## src/rtl/vga_pkg.sv

```systemverilog
// Shared framebuffer constants and types for the VGA device and its drawing engines.
package vga_pkg;

    localparam int unsigned FB_WIDTH         = 160;
    localparam int unsigned FB_HEIGHT        = 120;
    localparam int unsigned FB_PIXELS        = FB_WIDTH * FB_HEIGHT;
    localparam int unsigned FB_ADDRESS_WIDTH = $clog2(FB_PIXELS);
    localparam int unsigned FB_DATA_WIDTH    = 8;

    typedef logic [FB_ADDRESS_WIDTH-1:0] fb_addr_t;
    typedef logic [FB_DATA_WIDTH-1:0]    color_index_t;

    typedef struct packed {
        logic [7:0]   x;
        logic [7:0]   y;
        logic [7:0]   w;
        logic [7:0]   h;
        color_index_t color;
    } rect_cmd_t;

    typedef enum logic [1:0] {
        FILL_IDLE,
        FILL_SETUP,
        FILL_RUN,
        FILL_DONE
    } fill_state_t;

endpackage

```

## src/rtl/vga_rect_fill.sv

```systemverilog
// Rectangle-fill engine: clips a command to the framebuffer and streams one
// pixel write per unstalled cycle into the back-buffer write port.
module vga_rect_fill
    import vga_pkg::*;
(
    input  logic         clk,
    input  logic         rst,
    input  logic         cmd_valid,
    output logic         cmd_ready,
    input  logic [7:0]   cmd_x,
    input  logic [7:0]   cmd_y,
    input  logic [7:0]   cmd_w,
    input  logic [7:0]   cmd_h,
    input  color_index_t cmd_color,
    input  logic         fb_stall,
    output logic         fb_wren,
    output fb_addr_t     fb_address,
    output color_index_t fb_data,
    output logic         busy,
    output logic         done
);

    localparam logic [8:0] WIDTH9  = 9'(FB_WIDTH);
    localparam logic [8:0] HEIGHT9 = 9'(FB_HEIGHT);

    fill_state_t state, state_next;
    rect_cmd_t   cmd;
    logic [8:0]  xe, ye;
    logic [7:0]  cx, cy;
    fb_addr_t    row_base;

    logic [8:0] x_end, y_end;
    logic       empty, x_last, y_last;

    // 9-bit sums so x+w and y+h never wrap before clipping.
    assign x_end  = {1'b0, cmd.x} + {1'b0, cmd.w};
    assign y_end  = {1'b0, cmd.y} + {1'b0, cmd.h};
    assign empty  = (cmd.w == '0) || (cmd.h == '0) ||
                    ({1'b0, cmd.x} >= WIDTH9) || ({1'b0, cmd.y} >= HEIGHT9);
    assign x_last = ({1'b0, cx} + 9'd1) >= xe;
    assign y_last = ({1'b0, cy} + 9'd1) >= ye;

    assign fb_address = row_base + fb_addr_t'(cx);
    assign fb_data    = cmd.color;

    always_comb begin
        state_next = state;
        cmd_ready  = 1'b0;
        busy       = 1'b1;
        done       = 1'b0;
        fb_wren    = 1'b0;
        case (state)
            FILL_IDLE: begin
                cmd_ready = 1'b1;
                busy      = 1'b0;
                if (cmd_valid) state_next = FILL_SETUP;
            end
            FILL_SETUP: state_next = empty ? FILL_DONE : FILL_RUN;
            FILL_RUN: begin
                fb_wren = !fb_stall;
                if (!fb_stall && x_last && y_last) state_next = FILL_DONE;
            end
            FILL_DONE: begin
                done       = 1'b1;
                state_next = FILL_IDLE;
            end
            default: state_next = FILL_IDLE;
        endcase
    end

    always_ff @(posedge clk) begin
        if (rst) begin
            state    <= FILL_IDLE;
            cmd      <= '0;
            xe       <= '0;
            ye       <= '0;
            cx       <= '0;
            cy       <= '0;
            row_base <= '0;
        end else begin
            state <= state_next;
            case (state)
                FILL_IDLE: begin
                    if (cmd_valid) begin
                        cmd <= '{x: cmd_x, y: cmd_y, w: cmd_w, h: cmd_h, color: cmd_color};
                    end
                end
                FILL_SETUP: begin
                    xe       <= (x_end > WIDTH9)  ? WIDTH9  : x_end;
                    ye       <= (y_end > HEIGHT9) ? HEIGHT9 : y_end;
                    cx       <= cmd.x;
                    cy       <= cmd.y;
                    // y*160 as y*128 + y*32
                    row_base <= (fb_addr_t'(cmd.y) << 7) + (fb_addr_t'(cmd.y) << 5);
                end
                FILL_RUN: begin
                    if (fb_wren) begin
                        if (!x_last) begin
                            cx <= cx + 8'd1;
                        end else if (!y_last) begin
                            cx       <= cmd.x;
                            cy       <= cy + 8'd1;
                            row_base <= row_base + fb_addr_t'(FB_WIDTH);
                        end
                    end
                end
                default: ;
            endcase
        end
    end

endmodule

```

## config.mk

```make
export PLATFORM = ihp-sg13g2
export DESIGN_NAME = vga_rect_fill
export DESIGN_NICKNAME = d
export VERILOG_FILES = /design/src/rtl/vga_pkg.sv /design/src/rtl/vga_rect_fill.sv
export SDC_FILE = /design/constraint.sdc
export NUM_CORES = 1
export LEC_CHECK = 0
export ABC_AREA = 1
export BUFFER_PORTS_ARGS = -buffer_cell sg13g2_buf_2
export CORE_AREA = 20 20 164 167
export CTS_CLUSTER_DIAMETER = 40
export DETAILED_ROUTE_END_ITERATION = 10
export DIE_AREA = 0 0 184 187
export GPL_TIMING_DRIVEN = 0
export PLACE_DENSITY = 0.73
export SLEW_MARGIN = 0
export SYNTH_ARGS = -nofsm -noshare
export SYNTH_HDL_FRONTEND = slang
export SYNTH_SLANG_ARGS = --single-unit
```

## constraint.sdc

```tcl
create_clock -name clk -period 1.55 [get_ports clk]
set_input_delay 0.0775 -clock clk [delete_from_list [all_inputs] [get_ports clk]]
set_output_delay 0.0775 -clock clk [all_outputs]
set_load 0.01 [all_outputs]
```

==> impl_metrics.env, run 1 <==
export IMPL_path_clk_slew_ns=0.03
export IMPL_status="complete, but fails checks"
export IMPL_num_nets_final=1154
export IMPL_layout_cells_non_filler=1121
export IMPL_synth_seq_area_share_pct=39.78
export IMPL_slew_viol_final=0
export IMPL_dp_cells=987
export IMPL_min_path_cells=3
export IMPL_grt_overflow=0
export IMPL_fmax_mhz=555.9
export IMPL_area_delta_synth_final_pct=38.87
export IMPL_syn_area_sq_um=10220
export IMPL_drv_cap=0
export IMPL_rrSetupSlack_ns=-0.25
export IMPL_layout_setup_ws_ns=-0.2487
export IMPL_io_buffers=70
export IMPL_die_width_um=184
export IMPL_dieArea_sq_um=34410
export IMPL_worstPathRequired_ns=1.72
export IMPL_fin_crit_sh_pct=116.0
export IMPL_dp_slack_ns=-0.6520
export IMPL_cp_cell_sequence="nand3_1 -> nor2_2 -> nand4_1 -> nand2b_1 -> nand2_2 -> nor2_1 -> a21oi_1 -> nand2_2 -> nand2_2 -> buf_8 -> nand3_1 -> buf_8 -> buf_16 -> buf_16 -> nand3_1 -> nand2_1 -> nor2_1"
export IMPL_mostFrequentLayoutCells="buf_1 (122), inv_1 (111), nand2_1 (110)"
export IMPL_p_leak_nw=508.3
export IMPL_first_global_vias=5712
export IMPL_p_per_area_nw_per_um2=801.3
export IMPL_clk_latency_ns=0.30
export IMPL_skew_ns=0.01373
export IMPL_postLayoutCellArea_sq_um=14200
export IMPL_post_drt_via_cell_ratio=5.333
export IMPL_crit_path_max_incr_delay_ns=0.18
export IMPL_hold_end="cmd[22]"
export IMPL_drtAntennaViolNets=0
export IMPL_grt_pass1_wl_um=36760
export IMPL_htreeDepth=4
export IMPL_clockBufferDepth=2
export IMPL_num_fill_cells=1000
export IMPL_die_h_um=187
export IMPL_critPathArrivalTime_ns=1.97
export IMPL_setup_viol_count_final=27
export IMPL_vias=5978
export IMPL_slew_headroom_pct=88.97
export IMPL_io_pins=71
export IMPL_crit_type="register to register"
export IMPL_num_antenna_cells=0
export IMPL_crit_path_end_kind="register"
export IMPL_drt_initial_drc_count=366
export IMPL_wl_per_cell_um=21.51
export IMPL_syn_area_per_cell_sq_um=12.75
export IMPL_core_area_sq_um=20620
export IMPL_finalCriticalPeriod_ns=1.799
export IMPL_ys_warn_count=1
export IMPL_initial_core_util_pct=49.59
export IMPL_grt_max_degree=17
export IMPL_ys_seq_elements=83
export IMPL_r2r_end="row_base[6]"
export IMPL_drc=0
export IMPL_wl_um=24120
export IMPL_timing_rr_start="cx[2]"
export IMPL_failed_checks="fanout limit, setup timing"
export IMPL_worst_r2r_cell_count=17
export IMPL_synth_cells=802
export IMPL_place_area_sq_um=11700
export IMPL_grt_usage_pct=9.414
export IMPL_finish_utilization_pct=68.86
export IMPL_gp_congestion=0.5291
export IMPL_tap_cells=0
export IMPL_worstHoldStart="cmd_w[6]"
export IMPL_cp_startpoint="cx[2]"
export IMPL_power_mw=11.38
export IMPL_fanout_violations=1
export IMPL_cts_tree="built"
export IMPL_worstMarginPinSlew_ns=0.2765
export IMPL_first_pass_iters=5
export IMPL_ys_types=28
export IMPL_rows=38
export IMPL_numCtsBuffers=17
export IMPL_cts_sinks=83
export IMPL_layout_drive_gt1_share_pct=20.79
export IMPL_rsz0062_at_grt="yes"
export IMPL_hold_slack_ns=0.02510
export IMPL_hold_viol=0
export IMPL_critPathMaxFanout=8
export IMPL_cts_root_buf="buf_8"
export IMPL_cpMaxStageDelayCell="dfrbpq_2"
export IMPL_layout_commonest_cell="buf_1"
export IMPL_hold_path_class="input pin to register"
export IMPL_hpwl_um=17040
export IMPL_tns_ns=-5.508
export IMPL_peakVddDrop_v=0.04141
export IMPL_cp_start_kind="register"
export IMPL_antenna_found_initial=0
## registers in the layout, summed over array words and instances (netlist names)
name	cells
cmd	32
cx	8
cy	8
fb_data	8
row_base	10
state	2
xe	8
ye	7
## layout make-up
type | instances | area [sq um] | share of cell area (%)
clock buffer | 17 | 749.3 | 5.279
timing repair buffer | 210 | 2284 | 16.09
clock inverter | 13 | 70.76 | 0.4985
multi-input combinational | 564 | 5322 | 37.49
buffer | 50 | 506.2 | 3.566
tie | 83 | 602.4 | 4.243
sequential | 83 | 4088 | 28.80
inverter | 101 | 573.4 | 4.039
## power by group
part / switching [mW] / internal [mW]
clock network: 0.711 / 1.57
registers: 0.379 / 3.87
logic: 2.66 / 2.19
total: 3.75 / 7.62
## worst max-delay path by stage
stage              endpoint  cells past startpoint  slack (ns)
5_1_grt        row_base[12]                     17       -0.42
2_1_floorplan         cy[1]                     17       0.003
3_5_place_dp          cy[1]                     18       -0.65
4_1_cts               cy[1]                     17       -0.19
3_3_place_gp          cy[1]                     16       -0.20
6_report        row_base[6]                     17       -0.25
## synthesized netlist by cell type
cell type	instances	area share, %
a21oi_2	1	0.14
inv_2	1	0.071
nand4_1	13	1.4
dfrbpq_1	83	40
tiehi	1	0.071
nor4_1	1	0.11
nand3b_1	2	0.25
nor2_1	90	6.4
nor2b_1	5	0.44
buf_1	39	2.8
or2_1	1	0.089
nor2_2	23	2.4
inv_1	99	5.3
a21oi_1	76	6.7
nand2_2	8	0.85
xor2_1	19	2.7
inv_4	1	0.11
buf_2	4	0.36
and2_1	7	0.62
buf_4	1	0.14
o21ai_1	61	5.4
nand2b_1	11	0.98
buf_8	9	2.1
nor3_1	6	0.53
nand3_1	46	4.1
a22oi_1	10	1.1
xnor2_1	29	4.1
nand2_1	155	11
## repair_timing
item,CTS,global route
endpoints found under the setup margin,44,47
gates resized for setup,80,39
gates cloned,0,0
hold endpoints to repair,40,0
setup buffers,55,16
hold buffers,40,0
pin swaps,48,45
## worst max-delay path: cells and delay by family (launching register included)
family	cells	cell delay [ns]
AND/OR/NAND/NOR	12	1.03
AO/OA/AOI/OAI	1	0.09
flip-flops	1	0.18
buffers and inverters	4	0.36
## per-layer routing
metal	global-route usage, %	vias up	routed length [um]
Metal5	0	-	3
Metal4	0.5917	2	1503
Metal3	14.00	219	9778
Metal2	24.50	2612	12830
Metal1	-	3145	-
## kinds of logic after synthesis
| group | Yosys count | synth area share (%) |
|---|---|---|
| other | 1 | 0.07100 |
| and+or+nand+nor | 368 | 29.18 |
| DFF | 83 | 39.78 |
| AOI/OAI and AO/OA | 148 | 13.36 |
| buffers and inverters | 154 | 10.79 |
| xor gates and xnor gates | 48 | 6.816 |
(Power assumes the default switching activity.)
==> inputs of run 2 (changes only) <==
Settings changed: CELL_PAD_IN_SITES_DETAIL_PLACEMENT set to 1, CELL_PAD_IN_SITES_GLOBAL_PLACEMENT set to 2, CORE_AREA 20 20 164 167 to 20 20 197 200, DIE_AREA 0 0 184 187 to 0 0 217 220, PLACE_DENSITY 0.73 to 0.78.
==> run 2 against run 1 <==
Effect of this change: the run still ends with fanout limit, setup timing unresolved; hold slack got worse by 0.018 ns; non-clock buffer count up 3; largest power group unchanged; die area rose by 39%; via count decreased by 3.5%; core utilization down 22 points; flip-flop and latch count unchanged.
==> impl_metrics.env, run 2 (synthesis results as in run 1) <==
export IMPL_layout_commonest_cell="buf_1"
export IMPL_area_delta_synth_final_pct=40.29
export IMPL_initial_core_util_pct=33.28
export IMPL_cp_cell_sequence="nand3_1 -> nor2_2 -> nand3_1 -> buf_2 -> nand2_2 -> a21oi_2 -> nand2_2 -> nand2_2 -> nand2_2 -> nand2_2 -> nand2_2 -> buf_8 -> nand3_1 -> buf_8 -> buf_16 -> buf_16 -> nand2_2 -> nand2_2 -> nor2_2 -> nor2_2"
export IMPL_first_pass_iters=4
export IMPL_worstPathRequired_ns=1.74
export IMPL_critPathArrivalTime_ns=2.01
export IMPL_rsz0062_at_grt="yes"
export IMPL_grt_overflow=0
export IMPL_fmax_mhz=549.0
export IMPL_grt_usage_pct=7.447
export IMPL_layout_setup_ws_ns=-0.2716
export IMPL_hold_slack_ns=0.006620
export IMPL_io_buffers=70
export IMPL_hold_viol=0
export IMPL_die_h_um=220
export IMPL_rows=46
export IMPL_num_nets_final=1157
export IMPL_die_width_um=217
export IMPL_failed_checks="fanout limit, setup timing"
export IMPL_drt_initial_drc_count=147
export IMPL_fin_crit_sh_pct=117.5
export IMPL_num_fill_cells=2276
export IMPL_skew_ns=0.004766
export IMPL_largest_register_ffs=32
export IMPL_crit_path_max_incr_delay_ns=0.19
export IMPL_largestRegisters="cmd (32), row_base (10)"
export IMPL_io_pins=71
export IMPL_postLayoutCellArea_sq_um=14340
export IMPL_tap_cells=0
export IMPL_worstMarginPinSlew_ns=0.3121
export IMPL_crit_type="register to register"
export IMPL_p_leak_nw=999.8
export IMPL_cpMostUsedCell="nand2_2"
export IMPL_largest_register="cmd"
export IMPL_place_area_sq_um=11700
export IMPL_cts_tree="built"
export IMPL_layout_drive_gt1_share_pct=22.42
export IMPL_critPathMaxFanout=8
export IMPL_path_clk_slew_ns=0.03
export IMPL_num_antenna_cells=0
export IMPL_gp_congestion=0.5254
export IMPL_cts_root_buf="buf_8"
export IMPL_htreeDepth=4
export IMPL_grt_pass1_wl_um=40200
export IMPL_p_per_area_nw_per_um2=803.3
export IMPL_dp_slack_ns=-0.7138
export IMPL_finalCriticalPeriod_ns=1.822
export IMPL_mostFrequentLayoutCells="buf_1 (123), inv_1 (109), nand2_1 (105)"
export IMPL_hpwl_um=20070
export IMPL_peakVddDrop_v=0.01550
export IMPL_clk_latency_ns=0.30
export IMPL_wl_um=26610
export IMPL_multi_input_area_sq_um=5380
export IMPL_slew_headroom_pct=87.55
export IMPL_core_area_sq_um=30710
export IMPL_vias=5766
export IMPL_cts_sinks=83
export IMPL_cp_start_kind="register"
export IMPL_drv_cap=0
export IMPL_cpMaxStageDelayCell="dfrbpq_2"
export IMPL_dieArea_sq_um=47740
export IMPL_first_global_vias=6108
export IMPL_wl_per_cell_um=23.68
export IMPL_regArea_sq_um=4090
export IMPL_clockBufferDepth=2
export IMPL_critPathBufInv=5
export IMPL_crit_path_end_kind="register"
export IMPL_setup_viol_count_final=27
export IMPL_numCtsBuffers=17
export IMPL_post_drt_via_cell_ratio=5.130
export IMPL_drtAntennaViolNets=0
export IMPL_antenna_found_initial=0
export IMPL_grt_max_degree=17
export IMPL_fanout_violations=1
export IMPL_drc=0
export IMPL_status="complete, but fails checks"
export IMPL_cpLargestDelayFamily="simple AND/OR/NAND/NOR gates"
export IMPL_hold_path_class="input pin to register"
export IMPL_slew_viol_final=0
-- run 2: cell types whose count changed in the layout (fill, tap and decap cells not counted), moves of 4 or more --
cell | before | now
buf_8 | 11 | 15
nor2_2 | 39 | 44
nand2_2 | 53 | 58
nand2_1 | 110 | 105
nor2_1 | 74 | 69
-- run 2: what timing repair did --
item / in CTS / in global routing
endpoints found under the hold margin: 38 / 1
pin swaps: 36 / 46
hold buffers: 38 / 1
resized for setup: 72 / 72
setup buffers: 50 / 26
setup endpoints to repair: 45 / 46
-- run 2: through the flow --
step | power (mW) | TNS (ns) | utilization, % | std cells
2_1_floorplan | 6.954 | 0 | - | 884
3_3_place_gp | 8.011 | -5.242 | 37.31 | 954
3_5_place_dp | 8.237 | -15.34 | 38.08 | 987
4_1_cts | 11.21 | -5.450 | 45.00 | 1101
5_1_grt | 12.28 | -10.98 | 46.69 | 1124
6_report | 11.52 | -5.792 | 46.69 | 1124
-- run 2: path summary, 6_finish.rpt --
kind | startpoint | to | slack (ns) | cells after the start
min reg2reg | fb_data[7] | fb_data[7] | 0.29 | 2
max | cx[0] | cx[7] | -0.27 | 20
max reg2reg | cx[0] | cx[7] | -0.27 | 20
min | cmd_x[6] | cmd[38] | 0.007 | 3
-- run 2: worst register-to-register path: stages, from the launching register on --
cell	delay (ns)
dfrbpq_2	0.19
nand3_1	0.13
nor2_2	0.13
nand3_1	0.14
buf_2	0.11
nand2_2	0.05
a21oi_2	0.06
nand2_2	0.04
nand2_2	0.05
nand2_2	0.04
nand2_2	0.05
nand2_2	0.05
buf_8	0.08
nand3_1	0.10
buf_8	0.13
buf_16	0.08
buf_16	0.07
nand2_2	0.04
nand2_2	0.06
nor2_2	0.07
nor2_2	0.04
-- run 2: cell type report --
class | instances | share of cell area, %
tie cells | 83 | 4.200
clock buffers | 17 | 5.225
inverters | 101 | 4.023
plain buffers | 50 | 3.783
clock inverters | 13 | 0.4934
multi-input cells | 564 | 37.51
repair buffers | 213 | 16.24
flip-flops and latches | 83 | 28.52
-- run 2: where the power goes --
| group | internal, mW | total [mW] | switching [mW] |
|---|---|---|---|
| Combinational | 2.24 | 4.96 | 2.72 |
| Sequential | 3.87 | 4.23 | 0.365 |
| Clock | 1.57 | 2.32 | 0.753 |
| Total | 7.68 | 11.5 | 3.84 |
-- run 2: routing by layer --
metal   GRT usage [%]  wire length [um]  up-vias
Metal1              -                 -     3157
Metal2          19.24             14880     2555
Metal3          11.46             11410       54
Metal4              0               321        0
Metal5              0                 0        -
==> inputs of run 3 (changes only) <==
Settings changed: ABC_AREA 1 to 0, CORE_AREA 20 20 197 200 to 20 20 205 208, DIE_AREA 0 0 217 220 to 0 0 225 228, PLACE_DENSITY 0.78 to 0.77.
==> run 3 against run 2 <==
Effect of this change: the flow still finishes with violations (fanout limit, setup timing); combinational power down 8.7%; routed wire length up 19%; largest cell class unchanged; sequential share of layout area down 2.5 points; clock power about the same; synthesized area up 12%; critical path depth down 6; flip-flop and latch count unchanged; fmax down 8.1%; clock skew up 0.0024 ns.
==> impl_metrics.env, run 3 <==
export IMPL_status="complete, but fails checks"
export IMPL_failed_checks="fanout limit, setup timing"
export IMPL_drv_cap=0
export IMPL_initial_core_util_pct=33.46
export IMPL_finalCriticalPeriod_ns=1.982
export IMPL_drtAntennaViolNets=0
export IMPL_synth_seq_area_share_pct=35.50
export IMPL_yosysTopAreaCell="dfrbpq_1"
export IMPL_cts_tree="built"
export IMPL_worst_r2r_cell_count=14
export IMPL_wl_um=31740
export IMPL_slew_viol_final=0
export IMPL_timing_rr_start="cx[1]"
export IMPL_path_clk_slew_ns=0.03
export IMPL_rsz0062_at_grt="yes"
export IMPL_power_mw=10.62
export IMPL_clockBufferDepth=2
export IMPL_synthTopCellsByArea="dfrbpq_1 (36%), nand2_1 (8.7%), a21oi_1 (8.1%), o21ai_1 (6.2%), nor2_1 (4.6%)"
export IMPL_fanout_violations=1
export IMPL_largest_register_ffs=32
export IMPL_setup_viol_count_final=35
export IMPL_hold_end="ye[0]"
export IMPL_grt_pass1_wl_um=48850
export IMPL_fmax_mhz=504.6
export IMPL_critPathMaxFanout=8
export IMPL_tap_cells=0
export IMPL_dp_slack_ns=-1.131
export IMPL_skew_ns=0.007181
export IMPL_vias=6820
export IMPL_num_nets_final=1243
export IMPL_tns_ns=-10.38
export IMPL_rrSetupSlack_ns=-0.43
export IMPL_switching_share_pct=31.99
export IMPL_worstPathRequired_ns=1.70
export IMPL_area_delta_synth_final_pct=37.59
export IMPL_first_global_vias=7278
export IMPL_r2r_end="row_base[11]"
export IMPL_io_buffers=69
export IMPL_synth_ff_type="dfrbpq_1"
export IMPL_drc=0
export IMPL_fin_crit_sh_pct=127.9
export IMPL_grt_max_degree=17
export IMPL_pwr_share_comb_pct=42.6
export IMPL_layout_commonest_cell="buf_1"
export IMPL_p_sw_mw=3.399
export IMPL_first_pass_iters=4
export IMPL_clk_latency_ns=0.30
export IMPL_cts_root_buf="buf_8"
export IMPL_peakVddDrop_v=0.007508
export IMPL_synth_most_common_cell="nand2_1"
export IMPL_numCtsBuffers=17
export IMPL_ys_warn_count=1
export IMPL_p_seq_share_pct=35.3
export IMPL_p_per_area_nw_per_um2=674.1
export IMPL_grt_usage_pct=8.290
export IMPL_crit_path_max_incr_delay_ns=0.21
export IMPL_cp_cell_sequence="buf_16 -> and4_1 -> buf_8 -> and3_2 -> o21ai_1 -> nor4_2 -> a221oi_1 -> and2_2 -> buf_8 -> a21o_2 -> buf_8 -> buf_16 -> buf_16 -> a221oi_1"
export IMPL_drt_initial_drc_count=312
export IMPL_hold_viol=0
export IMPL_internal_power_mw=7.224
export IMPL_slew_headroom_pct=80.76
export IMPL_num_antenna_cells=0
export IMPL_cp_start_kind="register"
export IMPL_hold_path_class="input pin to register"
export IMPL_synth_top_area_share_pct=35.50
export IMPL_mostFrequentLayoutCells="buf_1 (164), nand2_1 (129), buf_2 (93)"
export IMPL_finish_utilization_pct=46.04
export IMPL_netlist_top_cells_count="nand2_1 (138), a21oi_1 (102), dfrbpq_1 (83)"
export IMPL_core_area_sq_um=34230
export IMPL_ys_types=40
export IMPL_hold_slack_ns=0.09676
export IMPL_pwr_share_clk_pct=22.1
export IMPL_cp_startpoint="cx[1]"
export IMPL_syn_area_sq_um=11450
export IMPL_wl_per_cell_um=26.23
export IMPL_antenna_found_initial=0
export IMPL_htreeDepth=4
export IMPL_min_path_cells=3
export IMPL_num_fill_cells=2475
export IMPL_synth_cells=862
export IMPL_hpwl_um=23470
export IMPL_largestRegisters="cmd (32), row_base (10)"
export IMPL_die_width_um=225
export IMPL_io_pins=71
export IMPL_critPathArrivalTime_ns=2.13
export IMPL_syn_area_per_cell_sq_um=13.29
export IMPL_worstMarginPinSlew_ns=0.4824
export IMPL_layout_drive_gt1_share_pct=18.43
export IMPL_dieArea_sq_um=51300
export IMPL_largest_register="cmd"
export IMPL_p_leak_nw=1141
export IMPL_worstHoldStart="rst"
export IMPL_cts_sinks=83
export IMPL_die_h_um=228
export IMPL_crit_path_end_kind="register"
export IMPL_cpMaxStageDelayCell="dfrbpq_2"
export IMPL_gp_congestion=0.5283
export IMPL_layout_setup_ws_ns=-0.4318
export IMPL_ys_seq_elements=83
export IMPL_rows=49
export IMPL_post_drt_via_cell_ratio=5.636
export IMPL_grt_overflow=0
export IMPL_crit_type="register to register"
==> run 3: cell types whose count changed in the layout (fill, tap and decap cells not counted), sizes merged, moves of 17 or more <==
cell	change
nor2	-40
and2	+17
a21oi	+26
o21ai	+17
inv	-75
nor3	+20
buf	+71
a221oi	+21
nand2	-24
nand3	-28
==> run 3: worst max path at each step <==
stage,cells past startpoint,endpoint
4_1_cts,15,row_base[8]
2_1_floorplan,14,row_base[5]
3_3_place_gp,14,row_base[8]
6_report,14,row_base[11]
5_1_grt,13,cx[7]
3_5_place_dp,17,row_base[5]
==> run 3: cell families (layout without fill, tap and decap cells) <==
family | count (synthesis) | in the layout | synth area share (%)
and+or+nand+nor | 368 | 368 | 27.06
other | 1 | 83 | 0.06337
muxes | 3 | 3 | 0.5228
DFF | 83 | 83 | 35.50
buffers and inverters | 127 | 393 | 10.79
xor gates and xnor gates | 43 | 43 | 5.449
AOI/OAI and AO/OA | 237 | 237 | 20.62
==> run 3: what timing repair did <==
item,4_1_cts,5_1_grt
setup buffers,71,36
resized for setup,104,31
setup endpoints to repair,49,49
hold buffers,40,0
hold endpoints to repair,40,0
pin swaps,52,53
==> run 3: power by group through the flow <==
stage	clock (mW)	combinational, mW	sequential (mW)
after global placement	0	3.47	3.69
after CTS	2.40	4.26	3.74
after floorplan	0	2.57	3.64
after global routing	2.50	4.94	3.80
final	2.35	4.53	3.75
after detailed placement	0	3.66	3.70
==> run 3: per-stage QoR <==
stage,area (sq um),cells
final,15760,1210
after global routing,15760,1210
after CTS,15450,1187
after detailed placement,13090,1063
after global placement,12730,1013
after floorplan,12100,944
==> run 3: layout make-up <==
cell class,instances,area [sq um],area share (%)
Sequential cell,83,4095,25.98
Clock buffer,17,749.3,4.755
Tie cell,83,602.4,3.822
Buffer,83,932.6,5.918
Inverter,26,148.8,0.9440
Timing Repair Buffer,254,2805,17.80
Clock inverter,13,70.76,0.4490
Multi-Input combinational cell,651,6356,40.33
==> run 3: per-layer routing <==
metal	part of all wire, %	global-route usage, %	vias to the layer above	wire length [um]
Metal1	-	-	3591	-
Metal4	1.9	0.08651	0	610
Metal2	52	20.09	3137	16370
Metal3	47	13.72	92	14760
Metal5	0	0	-	0
==> run 3: critical path: cells and delay by family (launching register included) <==
family	cells	cell delay, ns
simple gates	4	0.61
compound gates	4	0.52
buf+inv	6	0.49
flops	1	0.21
